[config.mk]
export PLATFORM = asap7
export DESIGN_NAME = multicycle_control
export DESIGN_NICKNAME = d
export VERILOG_FILES = /design/src/rtl/multicycle_control.sv
export SDC_FILE = /design/constraint.sdc
export NUM_CORES = 1
export LEC_CHECK = 0
export ABC_AREA = 1
export BUFFER_PORTS_ARGS = -buffer_cell BUFx2_ASAP7_75t_R
export CORE_MARGIN = 3
export CORE_UTILIZATION = 30
export CORNER = TC
export CTS_BUF_LIST = BUFx4_ASAP7_75t_R BUFx8_ASAP7_75t_R
export DETAILED_ROUTE_END_ITERATION = 8
export SLEW_MARGIN = 20
export SYNTH_ARGS = -nofsm -noshare
export SYNTH_HDL_FRONTEND = slang
export SYNTH_SLANG_ARGS = --single-unit
[constraint.sdc]
# times in ps, capacitances in fF
create_clock -name clk -period 270 [get_ports clk]
set_input_delay 54 -clock clk [delete_from_list [all_inputs] [get_ports clk]]
set_output_delay 54 -clock clk [all_outputs]
set_load 2 [all_outputs]
[src/rtl/multicycle_control.sv]
// Multicycle processor control FSM: fetch/decode/execute/memory/writeback sequencing
// with memory-ready timeouts and sticky trap causes (illegal opcode, bus error).
module multicycle_control #(
  parameter int TIMEOUT = 255
) (
  input  logic       clk,
  input  logic       rst_n,
  input  logic       imem_ready,
  input  logic [6:0] imem_opcode,
  input  logic       dmem_ready,
  input  logic       brTaken,
  output logic       imem_req,
  output logic       irWe,
  output logic       dmem_req,
  output logic       RAMwe,
  output logic       Regwe,
  output logic       pcWe,
  output logic [1:0] pcSrc,
  output logic [1:0] ALUOp,
  output logic [1:0] ALUSrc1,
  output logic       ALUSrc2,
  output logic [1:0] RegWriteSrc,
  output logic       illegal,
  output logic       busErr
);

  localparam logic [6:0] OP_LOAD   = 7'd3;
  localparam logic [6:0] OP_OPIMM  = 7'd19;
  localparam logic [6:0] OP_AUIPC  = 7'd23;
  localparam logic [6:0] OP_STORE  = 7'd35;
  localparam logic [6:0] OP_OP     = 7'd51;
  localparam logic [6:0] OP_LUI    = 7'd55;
  localparam logic [6:0] OP_BRANCH = 7'd99;
  localparam logic [6:0] OP_JALR   = 7'd103;
  localparam logic [6:0] OP_JAL    = 7'd111;

  localparam logic [9:0] CNT_LAST = 10'(TIMEOUT - 1);

  typedef enum logic [2:0] {
    S_FETCH, S_DECODE, S_EXEC, S_MEM, S_WB, S_TRAP
  } state_t;

  state_t     state_q, state_d;
  logic [6:0] op_q, op_d;
  logic [9:0] cnt_q, cnt_d;
  logic       ill_q, ill_d;
  logic       berr_q, berr_d;
  // Holds fetch off until the first clock edge after reset release.
  logic       run_q;

  function automatic logic is_legal(input logic [6:0] op);
    case (op)
      OP_LOAD, OP_OPIMM, OP_AUIPC, OP_STORE, OP_OP,
      OP_LUI, OP_BRANCH, OP_JALR, OP_JAL: is_legal = 1'b1;
      default:                            is_legal = 1'b0;
    endcase
  endfunction

  // Returns {ALUOp, ALUSrc1, ALUSrc2} for the latched opcode.
  function automatic logic [4:0] alu_ctrl(input logic [6:0] op);
    logic [1:0] aop;
    logic [1:0] src1;
    logic       src2;
    case (op)
      OP_OPIMM, OP_OP: aop = 2'b00;
      OP_BRANCH:       aop = 2'b01;
      default:         aop = 2'b10;
    endcase
    case (op)
      OP_AUIPC: src1 = 2'b10;
      OP_LUI:   src1 = 2'b01;
      default:  src1 = 2'b00;
    endcase
    src2 = (op == OP_OP) || (op == OP_BRANCH);
    alu_ctrl = {aop, src1, src2};
  endfunction

  always_ff @(posedge clk or negedge rst_n) begin
    if (!rst_n) begin
      state_q <= S_FETCH;
      op_q    <= 7'd0;
      cnt_q   <= 10'd0;
      ill_q   <= 1'b0;
      berr_q  <= 1'b0;
      run_q   <= 1'b0;
    end else begin
      state_q <= state_d;
      op_q    <= op_d;
      cnt_q   <= cnt_d;
      ill_q   <= ill_d;
      berr_q  <= berr_d;
      run_q   <= 1'b1;
    end
  end

  always_comb begin
    state_d     = state_q;
    op_d        = op_q;
    cnt_d       = cnt_q;
    ill_d       = ill_q;
    berr_d      = berr_q;
    imem_req    = 1'b0;
    irWe        = 1'b0;
    dmem_req    = 1'b0;
    RAMwe       = 1'b0;
    Regwe       = 1'b0;
    pcWe        = 1'b0;
    pcSrc       = 2'b00;
    ALUOp       = 2'b00;
    ALUSrc1     = 2'b00;
    ALUSrc2     = 1'b0;
    RegWriteSrc = 2'b00;

    case (state_q)
      S_FETCH: begin
        if (run_q) begin
          imem_req = 1'b1;
          if (imem_ready) begin
            irWe    = 1'b1;
            op_d    = imem_opcode;
            state_d = S_DECODE;
          end else if (cnt_q == CNT_LAST) begin
            state_d = S_TRAP;
            berr_d  = 1'b1;
          end else begin
            cnt_d = cnt_q + 10'd1;
          end
        end
      end
      S_DECODE: begin
        if (is_legal(op_q)) begin
          state_d = S_EXEC;
        end else begin
          state_d = S_TRAP;
          ill_d   = 1'b1;
        end
      end
      S_EXEC: begin
        {ALUOp, ALUSrc1, ALUSrc2} = alu_ctrl(op_q);
        case (op_q)
          OP_LOAD, OP_STORE: begin
            state_d = S_MEM;
            cnt_d   = 10'd0;
          end
          OP_BRANCH: begin
            pcWe    = 1'b1;
            pcSrc   = brTaken ? 2'b01 : 2'b00;
            state_d = S_FETCH;
            cnt_d   = 10'd0;
          end
          default: state_d = S_WB;
        endcase
      end
      S_MEM: begin
        {ALUOp, ALUSrc1, ALUSrc2} = alu_ctrl(op_q);
        dmem_req = 1'b1;
        RAMwe    = (op_q == OP_STORE);
        if (dmem_ready) begin
          if (op_q == OP_STORE) begin
            pcWe    = 1'b1;
            state_d = S_FETCH;
            cnt_d   = 10'd0;
          end else begin
            state_d = S_WB;
          end
        end else if (cnt_q == CNT_LAST) begin
          state_d = S_TRAP;
          berr_d  = 1'b1;
        end else begin
          cnt_d = cnt_q + 10'd1;
        end
      end
      S_WB: begin
        Regwe = 1'b1;
        pcWe  = 1'b1;
        if (op_q == OP_LOAD) begin
          RegWriteSrc = 2'b00;
        end else if ((op_q == OP_JAL) || (op_q == OP_JALR)) begin
          RegWriteSrc = 2'b10;
        end else begin
          RegWriteSrc = 2'b01;
        end
        pcSrc   = ((op_q == OP_JAL) || (op_q == OP_JALR)) ? 2'b10 : 2'b00;
        state_d = S_FETCH;
        cnt_d   = 10'd0;
      end
      S_TRAP: begin
        state_d = S_TRAP;
      end
      default: begin
        state_d = S_TRAP;
      end
    endcase
  end

  assign illegal = ill_q;
  assign busErr  = berr_q;

endmodule

==> results.sh, run 1 <==
export IMPL_viasPerCell=5.48
export IMPL_drt_pass1_iter_count=2
export IMPL_crit_arrival_ps=260
export IMPL_ys_warn_count=1
export IMPL_htree_levels=1
export IMPL_critPathCaptureType="output port"
export IMPL_hold_ws_ps=11.7
export IMPL_start_util_pct=31.6
export IMPL_diodes=0
export IMPL_power_density_mw_per_mm2=3440
export IMPL_grt_pass1_wl_um=1010
export IMPL_cp_start_kind="flop"
export IMPL_final_period_utilization_pct=116
export IMPL_die_area_um2=245
export IMPL_final_cell_mix="BUFx3 (44), NOR2x1 (30), INVx1 (28)"
export IMPL_syn_to_final_growth_pct=40.3
export IMPL_final_hold_viol_count=0
export IMPL_cts_root_buf="BUFx4"
export IMPL_slew_headroom_pct=66.9
export IMPL_cts_sinks=23
export IMPL_seqPwrFrac_pct=50.2
export IMPL_cts_tree="done"
export IMPL_cp_slowest_stage_delay_ps=84
export IMPL_ys_seq_elements=23
export IMPL_max_freq_mhz=3180
export IMPL_power_share_switching_pct=28.4
export IMPL_clk_pin_slew_ps=26
export IMPL_grt_pass1_vias=2031
export IMPL_post_drt_wl_per_cell_um=1.63
export IMPL_synth_area_um2=27.9
export IMPL_synth_seq_area_share_pct=31.3
export IMPL_crit_chain="NAND2x2, NOR2x2, NAND2x2, INVx2, AO221x1, BUFx3"
export IMPL_clk_latency_ps=54
export IMPL_dpl_hpwl_um=483
export IMPL_crit_family="flip-flops"
export IMPL_final_nets=329
export IMPL_num_rows=34
export IMPL_dpl_worst_slack_ps=1.19
export IMPL_drc=0
export IMPL_die_y_um=15.6
export IMPL_status="finished with violations"
export IMPL_cp_slowest_cell="DFFASRHQNx1"
export IMPL_grt_overflow=0
export IMPL_final_common_cell="BUFx3"
export IMPL_wl_um=625
export IMPL_numCtsBuffers=3
export IMPL_syn_avg_cell_area_um2=0.129
export IMPL_cp_data_required_time_ps=216
export IMPL_skew_ps=3.09
export IMPL_min_period_ps=314
export IMPL_ir_worst_vdd_mv=1.45
export IMPL_synth_area_leaders="DFFASRHQNx1 (31%), NOR2x1 (11%), OAI21x1 (9.6%)"
export IMPL_drt_iter0_drc=29
export IMPL_place_gp_congestion=0.563
export IMPL_p_comb_share_pct=6.1
export IMPL_grtUsageTotal_pct=3.17
export IMPL_critical_path_class="reg -> out"
export IMPL_io_pins=29
export IMPL_grt_max_degree=24
export IMPL_p_sw_mw=0.0383
export IMPL_worstMarginPinSlew_ps=106
export IMPL_rsz0062_at_grt="true"
export IMPL_layout_setup_ws_ps=-44.0
export IMPL_crit_fanout=3
export IMPL_vias=2103
export IMPL_synth_top_area_share_pct=31.3
export IMPL_leakage_nw=43.7
export IMPL_syn_inst=216
export IMPL_synth_cell_types=32
export IMPL_clockBufferDepth=2
export IMPL_power_internal_mw=0.0964
export IMPL_io_buffers=28
export IMPL_layout_drive_gt1_share_pct=41.1
export IMPL_holdCritPathClass="in -> async"
export IMPL_post_synth_top_area_cell="DFFASRHQNx1"
export IMPL_coreArea_um2=88.2
export IMPL_power_share_clock_pct=43.7
export IMPL_cpMostUsedCell="NAND2x2"
export IMPL_drv_slew=0
export IMPL_cts_hold_buf=0
export IMPL_violations="negative setup slack"
export IMPL_die_width_um=15.6
export IMPL_path_buf_inv=2
export IMPL_setup_viol=25
export IMPL_maxCapViolCount=0
export IMPL_drtAntennaViolNets=0
[per-layer routing]
layer	vias to the layer above	track usage (%)	wire, um	part of all wire, %
M1	864	-	-	-
M2	1129	6.96	238	38
M3	93	6.25	312	50
M4	17	1.10	55	8.8
M5	0	1.04	18	2.9
M6	0	0	0	0
M7	-	0	0	0
[registers in the layout (all words and copies together), names as in the netlist]
name     cells
cnt_q       10
op_q         7
state_q      3
busErr       1
illegal      1
run_q        1
[path summary, 6_finish.rpt]
check	startpoint	endpoint	slack, ps	cells after the start
worst max-delay path	state_q[2]	pcWe	-44	6
worst min-delay path	rst_n	cnt_q[3]	12	1
worst max register to register	state_q[2]	cnt_q[6]	-10	10
worst min register to register	illegal	illegal	55	1
max in group asynchronous	rst_n	state_q[2]	233	1
min in group clk	imem_opcode[6]	op_q[6]	16	2
[cell type report]
type                            instances  area (um2)
Fill cell                             450        49.1
Multi-Input combinational cell        153        17.5
Sequential cell                        23        8.72
Timing Repair Buffer                   76        7.65
Tap cell                               68        1.98
Inverter                               36        1.79
Tie cell                               24        1.05
Clock buffer                            4       0.408
[synthesized netlist by cell type (all sizes together)]
library cell / n
AND2: 11
OAI21: 23
AOI211: 2
OR3: 2
TIEHI: 1
AOI22: 2
AO21: 10
INV: 36
XNOR2: 1
AND5: 1
NOR2: 44
NAND3: 5
DFFASRHQN: 23
NOR3: 2
OA211: 1
XOR2: 3
AOI21: 8
NAND2: 24
AO221: 1
AND3: 8
BUF: 4
AND4: 4
[power by group through the flow]
| stage | sequential, mW | combinational, mW | clock, mW |
|---|---|---|---|
| final | 0.0677 | 0.00817 | 0.0588 |
| after floorplan | 0.0700 | 0.00289 | 0 |
| after CTS | 0.0677 | 0.00815 | 0.0605 |
| after detailed placement | 0.0700 | 0.00810 | 0 |
| after global placement | 0.0700 | 0.00811 | 0 |
| after global routing | 0.0676 | 0.00895 | 0.0635 |
[per-stage QoR]
| stage | std cells | area [um2] | TNS [ps] | util (%) | total power, mW |
|---|---|---|---|---|---|
| finish | 384 | 39.1 | -514 | 44.3 | 0.135 |
| global route | 384 | 39.1 | -736 | 44.3 | 0.140 |
| CTS | 375 | 37.4 | -458 | 42.4 | 0.136 |
| detailed placement | 347 | 33.8 | 0 | 38.3 | 0.0781 |
| global placement | 347 | 33.8 | -0.680 | 38.3 | 0.0781 |
| floorplan | 239 | 28.9 | -36.5 | - | 0.0729 |
[timing repair]
action                     CTS  global route
cloned                       1             1
resized for setup           35            14
setup buffers               23            12
setup endpoints to repair   16            25
pin swaps                   20            26
[logic make-up after synthesis]
family / share of synthesized area [%]
AND/OR/NAND/NOR: 38.4
AO/OA/AOI/OAI: 19.4
buffers and inverters: 8.53
flip-flops: 31.3
XOR/XNOR: 2.30
other: 0.157
No activity file was read; power rests on OpenSTA's default activity.
==> inputs of run 2 (changes only) <==
--- a/config.mk
+++ b/config.mk
@@ -7,6 +7,7 @@
 export LEC_CHECK = 0
 export ABC_AREA = 1
 export BUFFER_PORTS_ARGS = -buffer_cell BUFx2_ASAP7_75t_R
+export CAP_MARGIN = 15
 export CORE_MARGIN = 3
 export CORE_UTILIZATION = 30
 export CORNER = TC
==> constraint.sdc (replaced) <==
# times in ps, capacitances in fF
create_clock -name clk -period 400 [get_ports clk]
set_input_delay 80 -clock clk [delete_from_list [all_inputs] [get_ports clk]]
set_output_delay 80 -clock clk [all_outputs]
set_load 2 [all_outputs]
==> results.sh, run 2 (same netlist as run 1, synthesis figures left out) <==
export IMPL_grtUsageTotal_pct=2.76
export IMPL_status="complete, no violations"
export IMPL_num_rows=34
export IMPL_grt_max_degree=24
export IMPL_dpl_hpwl_um=461
export IMPL_dr_wl_m4_um=42
export IMPL_setup_viol=0
export IMPL_grt_overflow=0
export IMPL_holdCritPathClass="in -> async"
export IMPL_cts_resized=0
export IMPL_cp_data_required_time_ps=320
export IMPL_slew_headroom_pct=57.8
export IMPL_tns_ps=0
export IMPL_skew_ps=2.90
export IMPL_leakage_nw=27.9
export IMPL_die_area_um2=245
export IMPL_worstReg2RegStart="state_q[2]"
export IMPL_critPathCaptureType="output port"
export IMPL_place_gp_congestion=0.564
export IMPL_crit_chain="NAND2x2, NOR2x2, NAND2x2, INVx1, AO221x1, BUFx2"
export IMPL_drc=0
export IMPL_nFillCells=448
export IMPL_total_power_mw=0.0873
export IMPL_highest_layer="M5"
export IMPL_cp_start_kind="flop"
export IMPL_multi_input_area_um2=16.7
export IMPL_coreArea_um2=88.2
export IMPL_syn_to_final_growth_pct=18.0
export IMPL_drt_iter0_drc=25
export IMPL_die_width_um=15.6
export IMPL_crit_start="state_q[2]"
export IMPL_start_util_pct=31.6
export IMPL_grt_pass1_wl_um=871
export IMPL_io_buffers=28
export IMPL_ir_worst_vdd_mv=1.15
export IMPL_cpMostUsedCell="NAND2x2"
export IMPL_m3WireLength_um=272
export IMPL_routedLengthm2_um=222
export IMPL_power_density_mw_per_mm2=2650
export IMPL_final_common_cell="NOR2x1"
export IMPL_final_hold_viol_count=0
export IMPL_seqCellArea_um2=8.72
export IMPL_final_cell_mix="NOR2x1 (34), INVx1 (30), BUFx2 (28)"
export IMPL_crit_fanout=5
export IMPL_hold_ws_ps=37.8
export IMPL_grt_pass1_vias=1787
export IMPL_rsz0062_at_grt="false"
export IMPL_top_register="cnt_q"
export IMPL_cts_tree="done"
export IMPL_vias=1857
export IMPL_maxCapViolCount=0
export IMPL_critical_path_class="reg -> out"
export IMPL_wl_um=561
export IMPL_clk_pin_slew_ps=26
export IMPL_drv_slew=0
export IMPL_viasPerCell=5.49
export IMPL_max_freq_mhz=2600
export IMPL_dp_cells=332
export IMPL_reg_top3="cnt_q x10, op_q x7, state_q x3"
export IMPL_final_nets=283
export IMPL_post_drt_wl_per_cell_um=1.66
export IMPL_layout_drive_gt1_share_pct=28.5
export IMPL_clockBufferDepth=2
export IMPL_diodes=0
export IMPL_cp_slowest_stage_delay_ps=98
export IMPL_clk_latency_ps=54
export IMPL_cts_root_buf="BUFx4"
export IMPL_worstMarginPinSlew_ps=135
export IMPL_die_y_um=15.6
export IMPL_cts_sinks=23
export IMPL_min_period_ps=385
export IMPL_cp_slowest_cell="DFFASRHQNx1"
export IMPL_crit_arrival_ps=305
export IMPL_drtAntennaViolNets=0
export IMPL_io_pins=29
export IMPL_numCtsBuffers=3
export IMPL_drt_pass1_iter_count=2
export IMPL_htree_levels=1
export IMPL_final_period_utilization_pct=96.2
export IMPL_largest_reg_flops=10
export IMPL_final_cells=338
run 2: per-stage QoR:
step	utilization (%)	cell area, um2	worst slack, ps
after floorplan	-	28.9	102
after global placement	36.7	32.4	73.1
after detailed placement	36.7	32.4	72.8
after CTS	37.1	32.7	8.88
after global routing	37.3	32.9	6.52
final	37.3	32.9	15.4
run 2: per-layer routing:
metal,GRT usage [%],vias to the layer above
M7,0,-
M1,-,770
M3,5.47,61
M5,1.04,0
M6,0,0
M2,5.90,1005
M4,0.990,21
run 2: cell type report:
type / instances / share of cell area (%)
multi-input combinational: 152 / 50.9
sequential: 23 / 26.5
timing repair buffer: 31 / 7.00
tap: 68 / 6.03
inverter: 36 / 5.32
tie: 24 / 3.19
clock buffer: 3 / 0.930
clock inverter: 1 / 0.177
run 2: path summary, 6_finish.rpt:
kind	to	depth (start not counted)	slack [ps]
worst min register to register	illegal	1	56
worst min-delay path	cnt_q[2]	1	38
worst max-delay path	pcWe	6	15
worst max register to register	cnt_q[1]	9	71
min in group clk	op_q[3]	2	42
max in group asynchronous	op_q[4]	1	337
run 2: worst max-delay path: cells and delay by family, from the launching register on:
family / cells / cell delay (ps)
buffers and inverters: 2 / 38
AO/OA/AOI/OAI: 1 / 32
flip-flops: 1 / 98
AND/OR/NAND/NOR: 3 / 82
run 2: report_power, final:
group	leakage (nW)	switching, mW	internal [mW]
sequential	3.87	0.000214	0.0455
combinational	23.6	0.00402	0.00149
clock	0.409	0.0217	0.0143
total	27.9	0.0259	0.0613
run 2: repair_timing:
item,in CTS,in global routing
setup buffers,0,2
endpoints found under the setup margin,0,1
hold buffers,0,0
==> inputs of run 3 (changes only) <==
--- a/config.mk
+++ b/config.mk
@@ -8,11 +8,14 @@
 export ABC_AREA = 1
 export BUFFER_PORTS_ARGS = -buffer_cell BUFx2_ASAP7_75t_R
 export CAP_MARGIN = 15
+export CORE_ASPECT_RATIO = 0.6
 export CORE_MARGIN = 3
 export CORE_UTILIZATION = 30
 export CORNER = TC
 export CTS_BUF_LIST = BUFx4_ASAP7_75t_R BUFx8_ASAP7_75t_R
+export CTS_CLUSTER_DIAMETER = 30
 export DETAILED_ROUTE_END_ITERATION = 8
+export HOLD_SLACK_MARGIN = 12.0
 export SLEW_MARGIN = 20
 export SYNTH_ARGS = -nofsm -noshare
 export SYNTH_HDL_FRONTEND = slang
==> results.sh, run 3 (same netlist as run 1, synthesis figures left out) <==
export IMPL_status="complete, no violations"
export IMPL_final_hold_viol_count=0
export IMPL_dpl_hpwl_um=496
export IMPL_cts_root_buf="BUFx4"
export IMPL_critPathCaptureType="output port"
export IMPL_drt_pass1_iter_count=3
export IMPL_post_cts_setup_buffer_count=0
export IMPL_total_power_mw=0.0877
export IMPL_num_rows=26
export IMPL_wl_um=586
export IMPL_dp_cells=316
export IMPL_numCtsBuffers=3
export IMPL_io_buffers=28
export IMPL_grt_overflow=0
export IMPL_m3WireLength_um=229
export IMPL_slew_headroom_pct=58.3
export IMPL_crit_fanout=5
export IMPL_cts_hold_buf=0
export IMPL_post_drt_wl_per_cell_um=1.83
export IMPL_layout_setup_ws_ps=17.6
export IMPL_reg2reg_slack_ps=72
export IMPL_cts_resized=0
export IMPL_drv_slew=0
export IMPL_ir_worst_vdd_mv=1.56
export IMPL_min_period_ps=382
export IMPL_die_y_um=13.5
export IMPL_design_area_um2=32.3
export IMPL_grtUsageTotal_pct=2.94
export IMPL_setup_viol=0
export IMPL_clockBufferDepth=2
export IMPL_grt_pass1_wl_um=928
export IMPL_crit_chain="NAND2x2, NOR2x2, NAND2x2, INVx1, AO221x1, BUFx2"
export IMPL_diodes=0
export IMPL_final_util_pct=37.0
export IMPL_r2r_cells=7
export IMPL_cts_tree="done"
export IMPL_clk_pin_slew_ps=26
export IMPL_worstMarginPinSlew_ps=133
export IMPL_io_pins=29
export IMPL_cp_slowest_stage_delay_ps=96
export IMPL_top_register="cnt_q"
export IMPL_tns_ps=0
export IMPL_routedLengthm2_um=262
export IMPL_holdCritPathClass="in -> async"
export IMPL_die_width_um=18.4
export IMPL_crit_arrival_ps=302
export IMPL_final_cells=320
export IMPL_skew_ps=2.99
export IMPL_final_common_cell="NOR2x1"
export IMPL_power_density_mw_per_mm2=2720
export IMPL_largest_reg_flops=10
export IMPL_clk_latency_ps=54
export IMPL_worstReg2RegStart="state_q[1]"
export IMPL_cp_slowest_cell="DFFASRHQNx1"
export IMPL_drt_iter0_drc=36
export IMPL_dr_wl_m4_um=62
export IMPL_post_dp_cell_area_um2=31.9
export IMPL_leakage_nw=27.5
export IMPL_cp_data_required_time_ps=320
export IMPL_htree_levels=1
export IMPL_grt_max_degree=24
export IMPL_start_util_pct=32.0
export IMPL_critical_path_class="reg -> out"
export IMPL_viasPerCell=6.11
export IMPL_place_gp_congestion=0.522
export IMPL_die_area_um2=248
export IMPL_layout_drive_gt1_share_pct=28.0
export IMPL_drtAntennaViolNets=0
export IMPL_cpMostUsedCell="NAND2x2"
export IMPL_cp_start_kind="flop"
export IMPL_maxCapViolCount=0
export IMPL_dpl_worst_slack_ps=75.5
export IMPL_drc=0
export IMPL_final_nets=281
export IMPL_rsz0062_at_grt="false"
export IMPL_reg_top3="cnt_q x10, op_q x7, state_q x3"
export IMPL_coreArea_um2=87.2
export IMPL_final_cell_mix="NOR2x1 (34), INVx1 (30), BUFx2 (28)"
export IMPL_max_freq_mhz=2620
export IMPL_worst_r2r_endpoint="cnt_q[1]"
export IMPL_grt_pass1_vias=1777
export IMPL_syn_to_final_growth_pct=15.7
export IMPL_cts_sinks=23
export IMPL_vias=1955
export IMPL_hold_ws_ps=35.2
export IMPL_final_period_utilization_pct=95.6
-- run 3: cell types whose count changed in the layout (fill, tap and decap cells not counted) --
cell	change
BUFx3	-2
-- run 3: area by class of cell --
cell class / count / area [um2]
inverters: 36 / 1.75
fillers: 428 / 54.9
clock inverters: 1 / 0.0583
repair buffers: 29 / 2.13
clock buffers: 3 / 0.306
flip-flops and latches: 23 / 8.72
well taps: 52 / 1.52
tie cells: 24 / 1.05
multi-input cells: 152 / 16.7
-- run 3: worst max-delay path by stage --
stage          startpoint       end  cells after the start
2_1_floorplan  state_q[1]      irWe                      5
3_3_place_gp   state_q[1]  cnt_q[1]                      7
3_5_place_dp   state_q[0]  cnt_q[1]                      7
4_1_cts        state_q[2]      pcWe                      6
5_1_grt        state_q[2]      pcWe                      6
6_report       state_q[2]      pcWe                      6
-- run 3: layer usage --
| layer | global-route usage, % | share of wire [%] |
|---|---|---|
| M2 | 7.08 | 45 |
| M3 | 4.60 | 39 |
| M4 | 1.65 | 11 |
| M5 | 1.11 | 5.3 |
| M6 | 0 | 0 |
| M7 | 0 | 0 |
-- run 3: critical path, delay by kind of cell, from the launching register on --
family / cells / cell delay [ps]
AND/OR/NAND/NOR: 3 / 81
flip-flops: 1 / 96
buffers and inverters: 2 / 39
AO/OA/AOI/OAI: 1 / 31
-- run 3: where the power goes --
part	switching (mW)	internal (mW)
clock network	0.0222	0.0143
registers	0.000250	0.0455
logic	0.00394	0.00149
